`src/rtl/async_fifo_read_stream_if.sv`:
```
// FIFO read channel plus downstream valid/ready stream for the read-side consumer.
// master: the consumer block; slave: the FIFO and downstream logic around it.
interface async_fifo_read_stream_if #(
  parameter int FIFO_DATA_WIDTH = 32
);
  logic                       read_fifo_empty;
  logic                       read_fifo_pop;
  logic [FIFO_DATA_WIDTH-1:0] read_data;
  logic                       out_valid;
  logic                       out_ready;
  logic [FIFO_DATA_WIDTH-1:0] out_data;

  modport master (
    input  read_fifo_empty,
    input  read_data,
    input  out_ready,
    output read_fifo_pop,
    output out_valid,
    output out_data
  );

  modport slave (
    output read_fifo_empty,
    output read_data,
    output out_ready,
    input  read_fifo_pop,
    input  out_valid,
    input  out_data
  );
endinterface

```
`src/rtl/async_fifo_read_stream.sv`:
```
// Read-domain FIFO consumer: pops with credit accounting into a 2-entry buffer
// and presents the words as a valid/ready stream, with a popped-word counter.
module async_fifo_read_stream #(
  parameter int FIFO_DATA_WIDTH = 32,
  parameter int COUNT_WIDTH     = 32
) (
  input  logic                    read_clk,
  input  logic                    read_reset,
  input  logic                    read_enable,
  async_fifo_read_stream_if.master bus,
  output logic [COUNT_WIDTH-1:0]  pop_count
);

  logic [1:0]                 occ_r;
  logic                       inflight_r;
  logic                       valid_r;
  logic [COUNT_WIDTH-1:0]     pop_count_r;
  logic [FIFO_DATA_WIDTH-1:0] head_r;
  logic [FIFO_DATA_WIDTH-1:0] tail_r;

  logic                       deq_s;
  logic [2:0]                 sum_s;
  logic                       pop_s;
  logic [FIFO_DATA_WIDTH-1:0] head_next_s;
  logic [FIFO_DATA_WIDTH-1:0] tail_next_s;

  // Occupancy after this edge; deq implies occ >= 1 so the 3-bit sum cannot underflow.
  always_comb begin
    deq_s = valid_r & bus.out_ready;
    sum_s = {1'b0, occ_r} + {2'b00, inflight_r} - {2'b00, deq_s};
    pop_s = ~read_reset & read_enable & ~bus.read_fifo_empty & (sum_s <= 3'd1);
  end

  // Next head/tail contents: a capture lands in the first free slot after any dequeue.
  always_comb begin
    head_next_s = head_r;
    tail_next_s = tail_r;
    if (inflight_r) begin
      case (occ_r)
        2'd0: head_next_s = bus.read_data;
        2'd1: begin
          if (deq_s) begin
            head_next_s = bus.read_data;
          end else begin
            tail_next_s = bus.read_data;
          end
        end
        2'd2: begin
          head_next_s = tail_r;
          tail_next_s = bus.read_data;
        end
        default: begin
          head_next_s = head_r;
          tail_next_s = tail_r;
        end
      endcase
    end else if (deq_s && (occ_r == 2'd2)) begin
      head_next_s = tail_r;
    end else begin
      head_next_s = head_r;
    end
  end

  // Control state and counter; a word in flight at reset is dropped by clearing inflight.
  always_ff @(posedge read_clk) begin
    if (read_reset) begin
      occ_r       <= 2'd0;
      inflight_r  <= 1'b0;
      valid_r     <= 1'b0;
      pop_count_r <= {COUNT_WIDTH{1'b0}};
    end else begin
      occ_r       <= sum_s[1:0];
      inflight_r  <= pop_s;
      valid_r     <= (sum_s != 3'd0);
      pop_count_r <= pop_count_r + {{(COUNT_WIDTH-1){1'b0}}, pop_s};
    end
  end

  // Data slots carry no reset; their contents are qualified by occ.
  always_ff @(posedge read_clk) begin
    head_r <= head_next_s;
    tail_r <= tail_next_s;
  end

  assign bus.read_fifo_pop = pop_s;
  assign bus.out_valid     = valid_r;
  assign bus.out_data      = head_r;
  assign pop_count         = pop_count_r;

endmodule

```
`src/flat_wrapper.sv`:
```
// flat-port wrapper written by rule: the top's interface ports become plain ports
module async_fifo_read_stream_flat 
#(
  parameter int FIFO_DATA_WIDTH = 32,
  parameter int COUNT_WIDTH     = 32
)
  (read_clk, read_reset, read_enable, pop_count, bus_read_fifo_empty, bus_read_data, bus_out_ready, bus_read_fifo_pop, bus_out_valid, bus_out_data);
  async_fifo_read_stream_if #(.FIFO_DATA_WIDTH(FIFO_DATA_WIDTH)) bus_i ();
  input  logic read_clk;
  input  logic read_reset;
  input  logic read_enable;
  output logic [COUNT_WIDTH-1:0] pop_count;
  input wire logic [$bits(bus_i.read_fifo_empty)-1:0] bus_read_fifo_empty;
  input wire logic [$bits(bus_i.read_data)-1:0] bus_read_data;
  input wire logic [$bits(bus_i.out_ready)-1:0] bus_out_ready;
  output wire logic [$bits(bus_i.read_fifo_pop)-1:0] bus_read_fifo_pop;
  output wire logic [$bits(bus_i.out_valid)-1:0] bus_out_valid;
  output wire logic [$bits(bus_i.out_data)-1:0] bus_out_data;
  assign bus_i.read_fifo_empty = bus_read_fifo_empty;
  assign bus_i.read_data = bus_read_data;
  assign bus_i.out_ready = bus_out_ready;
  assign bus_read_fifo_pop = bus_i.read_fifo_pop;
  assign bus_out_valid = bus_i.out_valid;
  assign bus_out_data = bus_i.out_data;
  async_fifo_read_stream #(.FIFO_DATA_WIDTH(FIFO_DATA_WIDTH), .COUNT_WIDTH(COUNT_WIDTH)) u_core (.read_clk(read_clk), .read_reset(read_reset), .read_enable(read_enable), .bus(bus_i), .pop_count(pop_count));
endmodule
```
`config.mk`:
```
export PLATFORM = ihp-sg13g2
export DESIGN_NAME = async_fifo_read_stream_flat
export DESIGN_NICKNAME = d
export VERILOG_FILES = /design/src/rtl/async_fifo_read_stream_if.sv /design/src/rtl/async_fifo_read_stream.sv /design/src/flat_wrapper.sv
export SDC_FILE = /design/constraint.sdc
export NUM_CORES = 1
export LEC_CHECK = 0
export BUFFER_PORTS_ARGS = -buffer_cell sg13g2_buf_4
export CORE_UTILIZATION = 45
export DETAILED_ROUTE_END_ITERATION = 10
export PLACE_DENSITY = 0.67
export SYNTH_ARGS = -nofsm -noshare
export SYNTH_HDL_FRONTEND = slang
export SYNTH_SLANG_ARGS = --single-unit
```
`constraint.sdc`:
```
create_clock -name read_clk -period 1.9 [get_ports read_clk]
set_clock_uncertainty 0.1 [all_clocks]
set_input_delay 0.57 -clock read_clk [delete_from_list [all_inputs] [get_ports read_clk]]
set_output_delay 0.57 -clock read_clk [all_outputs]
set_load 0.005 [all_outputs]
```
==> flow_summary.yaml, run 1 <==
outcome:
  run_status: "complete, but fails checks"
  violations: "max-fanout violations"
placed_design:
  gp_congestion: 0.497
  port_buffers: 102
  dp_hpwl_mm: 11.7
setup_path:
  crit_required_ps: 1230
  cp-end-kind: "output port"
  slowest_delay_ps: 200
  crit_type: "in -> out"
  cp.arrival_ps: 1190
  crit_family: "simple AND/OR/NAND/NOR gates"
  cp_num_buf_inv: 2
  crit_chain: "buf_4 -> nand3b_1 -> mux2_2 -> nor3_2 -> buf_4"
  start_kind: "input pin"
  crit_fanout: 4
  cp_common_cell: "buf_4"
  slowest_stage: "mux2_2"
power_and_ir_drop:
  power_density_nw_per_um2: 607
  leakagePower_nw: 538
  ir_drop_v: 0.00489
  totalPowerFinal_w: 0.00717
cells_and_area:
  synthToLayoutAreaGrowth_pct: 33.9
  n_antenna_cell: 0
  nets: 667
  final_util: 0.622
  multi_input_area_sq_um: 3560
  fillers: 932
  ff_latch_area_sq_um: 4900
  drive_gt1_frac: 0.219
detailed_routing:
  drt_iter0_drc: 114
  first_pass_iters: 4
  wl_per_cell_microns: 22.8
  postRouteAntennaNets: 0
  viasPerCell: 5.20
  via_count: 3331
  wl_mm: 14.6
  drc: 0
die:
  taps: 0
  floorplan.die_area_sq_um: 30600
  die_w_microns: 175
  start_util: 0.464
  io_pins: 103
  row_count: 36
  core_sq_um: 19000
  die_h_microns: 175
synth:
  synthCells: 406
  synth_commonest_cells: "mux2_1, dfrbpq_1, nor2_1, buf_1"
  synth_warnings: 1
  synth.top_cell.area_share: 0.555
  synth_most_common_cell: "mux2_1"
  synth_area_leader_cell: "dfrbpq_1"
  synthTopCellsByArea: "dfrbpq_1, mux2_1, xnor2_1"
  seq_area_frac_synth: 0.555
  ys_ff_latch: 100
  synth.avg_cell_area_sq_um: 21.7
  synth_cell_types: 30
  ys.flop_type: "dfrbpq_1"
  synth.cell_area_sq_um: 8820
cts:
  cts.clk_slew.worst_paths_ps: 30
  cts_buffers: 17
  htreeDepth: 4
  cts_hold_buf: 0
  clock_sinks: 100
  insertion_delay_ps: 300
  cts_tree: "built"
  cts_root_buffer: "buf_8"
  cts_max_path_buffers: 2
timing:
  worstMarginPinSlew_ps: 264
  finalSetupTns_ps: 0
  whs_ps: 218
  final_max_slew_viol_count: 0
  finalHoldViolations: 0
  min_period_over_period: 0.977
  finalSetupViolCount: 0
  fmax_mhz: 539
  drv_fanout: 1
  slew_headroom: 0.895
  period_minus_slack_ps: 1860
grt:
  grt_pass1_wl_mm: 23.9
  grt_pass1_vias: 3635
  grt.overflow.total: 0
  grt_max_degree: 17
  grt_antenna_before_repair: 0
  grt_use_total: 0.0682
hold_path:
  hp-class: "reg -> reg"
flow_run:
  maxCapViolCount: 0
==> area by class of cell <==
type                            instances  area share
Tie cell                              100      0.0614
Timing Repair Buffer                  137       0.149
Clock inverter                         12     0.00553
Sequential cell                       100       0.415
Clock buffer                           17      0.0634
Multi-Input combinational cell        263       0.301
Inverter                               11     0.00507
==> worst reg2reg max path, stage by stage, from the launching register on <==
cell and delay, ps:
dfrbpq_1 240, and4_1 210, nand4_1 180, or4_1 240, buf_1 160, or3_1 190
a21oi_2 70
==> cell families after synthesis <==
logic type	after synthesis	share of synthesized area
buf+inv	42	0.0407
other cells	1	0.000823
flops	100	0.555
simple gates	111	0.128
xor+xnor	14	0.0230
compound gates	33	0.0362
mux	105	0.216
==> registers in the layout, summed over array words and instances, names as in the netlist <==
register              flops
u_core.bus.out_valid      1
u_core.occ_r              2
u_core.inflight_r         1
u_core.tail_r            32
u_core.bus.out_data      32
u_core.pop_count         32
==> path summary, 6_finish.rpt <==
path | start | cells past startpoint | end | slack, ps
worst max register to register | u_core.pop_count[5]$_SDFF_PP0_ | 6 | u_core.pop_count[20]$_SDFF_PP0_ | 380
worst min register to register | u_core.tail_r[10]$_DFFE_PP_ | 1 | u_core.tail_r[10]$_DFFE_PP_ | 220
worst max-delay path | bus_out_ready | 5 | bus_read_fifo_pop | 40
worst min-delay path | u_core.tail_r[10]$_DFFE_PP_ | 1 | u_core.tail_r[10]$_DFFE_PP_ | 220
==> metrics by stage <==
step                setup WS, ps  cells  area [sq um]
global route               -1.82    640         11800
CTS                         20.5    639         11800
finish                      44.6    640         11800
floorplan                    184    505          9540
global placement            49.1    610         11000
detailed placement          13.0    610         11000
==> power by group <==
group          total, W  switching [W]  internal [W]
clock network   0.00190       0.000619       0.00128
logic           0.00131       0.000401      0.000904
registers       0.00397       0.000222       0.00374
total           0.00717        0.00124       0.00593
==> routing by layer <==
metal | wire length (microns) | vias to the layer above | GRT usage
Metal5 | 0 | - | 0
Metal4 | 155 | 0 | 0
Metal3 | 6260 | 31 | 0.105
Metal2 | 8190 | 1442 | 0.176
Metal1 | - | 1858 | -
==> cells in the final DEF, fill, tap and decap left out <==
| master | Yosys | layout |
|---|---|---|
| nor3_2 | 1 | 1 |
| buf_1 | 18 | 25 |
| buf_8 | 2 | 1 |
| a21oi_1 | 13 | 13 |
| buf_2 | 7 | 9 |
| or3_1 | 9 | 9 |
| buf_16 | 0 | 16 |
| mux2_2 | 0 | 1 |
| and2_1 | 2 | 2 |
| and4_1 | 4 | 4 |
| nand3b_1 | 4 | 4 |
| tiehi | 1 | 100 |
| and3_1 | 4 | 4 |
| nor4_1 | 8 | 8 |
| o21ai_1 | 16 | 16 |
| nor3_1 | 3 | 3 |
| nor2_1 | 27 | 27 |
| nor2b_1 | 7 | 7 |
| nand2_1 | 16 | 16 |
| nand2b_1 | 3 | 3 |
| a21o_1 | 1 | 1 |
| nand4_1 | 3 | 3 |
| dfrbpq_1 | 100 | 100 |
| xnor2_1 | 14 | 14 |
| a21oi_2 | 3 | 3 |
| mux2_1 | 105 | 104 |
| nand3_1 | 11 | 11 |
| inv_1 | 11 | 23 |
| or2_1 | 1 | 1 |
| or4_1 | 2 | 2 |
| buf_4 | 4 | 103 |
| nor4_2 | 6 | 6 |
==> timing repair <==
action,4_1_cts,5_1_grt
setup buffers,0,1
endpoints found under the setup margin,0,1
resized for setup,0,1
Power figures use the tool's default switching activity.
==> run 2, diff against run 1 <==
--- a/config.mk
+++ b/config.mk
@@ -6,9 +6,11 @@
 export NUM_CORES = 1
 export LEC_CHECK = 0
 export BUFFER_PORTS_ARGS = -buffer_cell sg13g2_buf_4
+export CAP_MARGIN = 20
 export CORE_UTILIZATION = 45
 export DETAILED_ROUTE_END_ITERATION = 10
 export PLACE_DENSITY = 0.67
+export REMOVE_ABC_BUFFERS = 1
 export SYNTH_ARGS = -nofsm -noshare
 export SYNTH_HDL_FRONTEND = slang
 export SYNTH_SLANG_ARGS = --single-unit
==> flow_summary.yaml, run 2 (synthesis gave the netlist of run 1 again) <==
die:
  floorplan.die_area_sq_um: 30600
  io_pins: 103
  taps: 0
  die_h_microns: 175
  die_w_microns: 175
  start_util: 0.464
  core_sq_um: 19000
  row_count: 36
detailed_routing:
  first_pass_iters: 4
  wl_per_cell_microns: 24.0
  viasPerCell: 5.28
  wl_mm: 15.7
  postRouteAntennaNets: 0
  via_count: 3440
  drc: 0
  drt_iter0_drc: 146
placed_design:
  dp_hpwl_mm: 12.2
  port_buffers: 102
  dp_worst_setup_slack_ps: -24.8
  gp_congestion: 0.523
timing:
  rsz0062_at_grt: "false"
  finalHoldViolations: 0
  worstMarginPinSlew_ps: 237
  fmax_mhz: 548
  period_minus_slack_ps: 1820
  finalSetupViolCount: 0
  drv_fanout: 1
  slew_headroom: 0.906
  min_period_over_period: 0.960
  fin_ws_ps: 76.6
  finalSetupTns_ps: 0
  final_max_slew_viol_count: 0
cts:
  clock_sinks: 100
  cts_root_buffer: "buf_8"
  insertion_delay_ps: 290
  cts_max_path_buffers: 2
  cts.clk_slew.worst_paths_ps: 30
  cts_tree: "built"
  cts_buffers: 17
  htreeDepth: 4
setup_path:
  crit_start: "bus_out_ready"
  crit_required_ps: 1230
  cp.arrival_ps: 1150
  r2r-start: "u_core.inflight_r$_SDFF_PP0_"
  crit_type: "in -> out"
  cp-end-kind: "output port"
  start_kind: "input pin"
  crit_fanout: 4
power_and_ir_drop:
  leakagePower_nw: 530
  ir_drop_v: 0.00620
  totalPowerFinal_w: 0.00723
  power_density_nw_per_um2: 605
hold_path:
  hp-class: "reg -> reg"
  worstHoldStart: "u_core.tail_r[23]$_DFFE_PP_"
outcome:
  run_status: "complete, but fails checks"
  violations: "max-fanout violations"
grt:
  grt.overflow.total: 0
  grt_antenna_before_repair: 0
  grt_pass1_vias: 3740
  grt_max_degree: 17
  grt_use_total: 0.0711
  grt_pass1_wl_mm: 24.9
cells_and_area:
  nets: 679
  drive_gt1_frac: 0.216
  synthToLayoutAreaGrowth_pct: 35.3
  final_cell_mix: "mux2_1, buf_4, dfrbpq_1, tiehi, buf_1"
  n_antenna_cell: 0
flow_run:
  maxCapViolCount: 0
-- run 2: final timing paths --
kind | endpoint | slack, ps | depth (start not counted)
hold reg to reg | u_core.tail_r[23]$_DFFE_PP_ | 220 | 1
setup reg to reg | u_core.pop_count[16]$_SDFF_PP0_ | 300 | 7
setup / recovery | bus_read_fifo_pop | 80 | 5
hold / removal | u_core.tail_r[23]$_DFFE_PP_ | 220 | 1
-- run 2: cell type report --
| cell class | count | area [sq um] |
|---|---|---|
| sequential | 100 | 4900 |
| inverter | 11 | 59.9 |
| clock buffer | 17 | 749 |
| tie | 100 | 726 |
| timing repair buffer | 149 | 1880 |
| fill | 950 | 7070 |
| clock inverter | 12 | 65.3 |
| multi-input combinational | 263 | 3560 |
-- run 2: repair_timing --
action,4_1_cts,5_1_grt
endpoints found under the setup margin,1,1
pin swaps,0,1
gates resized for setup,1,1
cloned,0,0
setup buffers,0,6
hold buffers,0,0
-- run 2: routing by layer --
| layer | global-route usage | routed length (microns) |
|---|---|---|
| Metal5 | 0 | 0 |
| Metal2 | 0.180 | 8620 |
| Metal4 | 0 | 166 |
| Metal3 | 0.112 | 6870 |
-- run 2: metrics by stage --
stage               area (sq um)  cells  hold WS [ps]   util
floorplan                   9240    474           199      -
global placement           11100    617           209  0.582
detailed placement         11100    617           210  0.582
CTS                        11900    646           220  0.625
global route               11900    652           226  0.628
finish                     11900    652           216  0.628
-- run 2: critical path, stage by stage --
cell	delay [ps]
buf_8	50
nand3b_1	110
mux2_2	190
nor3_2	100
buf_4	120
-- run 2: power breakdown --
part / total, W / switching [W] / internal, W
logic: 0.00135 / 0.000427 / 0.000925
clock network: 0.00190 / 0.000625 / 0.00128
registers: 0.00397 / 0.000229 / 0.00374
total: 0.00723 / 0.00128 / 0.00595
==> run 3, diff against run 2 <==
--- a/config.mk
+++ b/config.mk
@@ -7,9 +7,11 @@
 export LEC_CHECK = 0
 export BUFFER_PORTS_ARGS = -buffer_cell sg13g2_buf_4
 export CAP_MARGIN = 20
-export CORE_UTILIZATION = 45
+export CELL_PAD_IN_SITES_DETAIL_PLACEMENT = 0
+export CELL_PAD_IN_SITES_GLOBAL_PLACEMENT = 1
+export CORE_UTILIZATION = 41
 export DETAILED_ROUTE_END_ITERATION = 10
-export PLACE_DENSITY = 0.67
+export PLACE_DENSITY = 0.76
 export REMOVE_ABC_BUFFERS = 1
 export SYNTH_ARGS = -nofsm -noshare
 export SYNTH_HDL_FRONTEND = slang
==> constraint.sdc (replaced) <==
create_clock -name read_clk -period 1.61 [get_ports read_clk]
set_clock_uncertainty 0.1 [all_clocks]
set_input_delay 0.483 -clock read_clk [delete_from_list [all_inputs] [get_ports read_clk]]
set_output_delay 0.483 -clock read_clk [all_outputs]
set_load 0.005 [all_outputs]
==> flow_summary.yaml, run 3 (synthesis gave the netlist of run 1 again) <==
outcome:
  run_status: "complete, but fails checks"
  violations: "max-fanout violations, negative setup slack"
timing:
  finalHoldViolations: 0
  slew_headroom: 0.898
  drv_fanout: 1
  fin_ws_ps: -62.3
  finalSetupViolCount: 1
  fmax_mhz: 598
  whs_ps: 218
  worstMarginPinSlew_ps: 255
  period_minus_slack_ps: 1670
  finalSetupTns_ps: -62.3
  min_period_over_period: 1.04
  rsz0062_at_grt: "true"
  final_max_slew_viol_count: 0
cells_and_area:
  nets: 714
  instances_no_fill: 687
  n_antenna_cell: 0
  drive_gt1_frac: 0.236
  final_cell_mix: "buf_4, mux2_1, tiehi, dfrbpq_1, buf_1"
  fillers: 1066
  final_common_cell: "buf_4"
  synthToLayoutAreaGrowth_pct: 41.2
  final_util: 0.592
cts:
  cts_buffers: 17
  cts_max_path_buffers: 2
  cts_tree: "built"
  cts_root_buffer: "buf_8"
  cts_hold_buf: 0
  insertion_delay_ps: 290
  clock_sinks: 100
  cts.clk_slew.worst_paths_ps: 30
  htreeDepth: 4
setup_path:
  r2r_cells: 8
  crit_type: "in -> out"
  crit_required_ps: 1030
  r2r-start: "u_core.bus.out_valid$_SDFF_PP0_"
  reg2reg_to: "u_core.pop_count[19]$_SDFF_PP0_"
  rrSetupSlack_ps: 70
  cp.arrival_ps: 1090
  crit_fanout: 2
  cp-end-kind: "output port"
  start_kind: "input pin"
hold_path:
  worstHoldStart: "u_core.tail_r[5]$_DFFE_PP_"
  hp-class: "reg -> reg"
  min_to: "u_core.tail_r[5]$_DFFE_PP_"
  min_path_cells: 1
grt:
  grt.overflow.total: 0
  grt_antenna_before_repair: 0
  grt_use_total: 0.0669
  grt_pass1_wl_mm: 25.3
  grt_pass1_vias: 3808
  grt_max_degree: 17
flow_run:
  maxCapViolCount: 0
die:
  floorplan.die_area_sq_um: 33000
  taps: 0
  row_count: 38
  core_sq_um: 21000
  start_util: 0.419
  die_h_microns: 182
  die_w_microns: 182
  io_pins: 103
power_and_ir_drop:
  leakagePower_nw: 632
  power_density_nw_per_um2: 693
  ir_drop_v: 0.00462
detailed_routing:
  wl_per_cell_microns: 23.1
  viasPerCell: 5.08
  postRouteAntennaNets: 0
  drt_iter0_drc: 109
  wl_mm: 15.9
  first_pass_iters: 6
  via_count: 3492
  drc: 0
placed_design:
  port_buffers: 102
  gp_congestion: 0.512
  dp_hpwl_mm: 12.5
  dp_worst_setup_slack_ps: -165
  dp.cells: 634
-- run 3: metal layers --
metal,track usage,wire length [microns]
Metal5,0,0
Metal3,0.107,6960
Metal2,0.167,8700
Metal4,0,210
-- run 3: worst max path at each step --
stage                  start                              end  slack, ps  cells past startpoint
2_1_floorplan  bus_out_ready       u_core.tail_r[0]$_DFFE_PP_       -830                      4
3_3_place_gp   bus_out_ready  u_core.pop_count[22]$_SDFF_PP0_       -130                      7
3_5_place_dp   bus_out_ready  u_core.pop_count[19]$_SDFF_PP0_       -160                      7
4_1_cts        bus_out_ready                bus_read_fifo_pop        -20                      6
5_1_grt        bus_out_ready                bus_read_fifo_pop       -130                      5
6_report       bus_out_ready                bus_read_fifo_pop        -60                      5
-- run 3: metrics by stage --
stage	instance area (sq um)	power (W)
after detailed placement	11300	0.00637
after floorplan	9240	0.00556
after CTS	12300	0.00868
after global routing	12500	0.00901
final	12500	0.00864
after global placement	11300	0.00632
-- run 3: final cells by class --
type,instances,area [sq um],share of cell area
clock buffer,17,749,0.0602
tie,100,726,0.0583
timing repair buffer,184,2330,0.187
sequential,100,4900,0.394
clock inverter,12,65.3,0.00525
multi-input combinational,263,3620,0.291
inverter,11,59.9,0.00481
-- run 3: repair_timing --
| item | in CTS | in global routing |
|---|---|---|
| setup endpoints to repair | 1 | 59 |
| setup buffers | 19 | 10 |
| gates resized for setup | 6 | 14 |
| pin swaps | 3 | 9 |
-- run 3: power breakdown --
part / total (W) / switching [W] / internal, W
combinational: 0.00170 / 0.000533 / 0.00117
clock: 0.00225 / 0.000741 / 0.00151
sequential: 0.00468 / 0.000265 / 0.00442
total: 0.00864 / 0.00154 / 0.00710
-- run 3: critical path: stages --
cell	delay, ps
buf_16	50
nand3b_1	130
mux2_2	190
nor3_2	120
buf_4	120
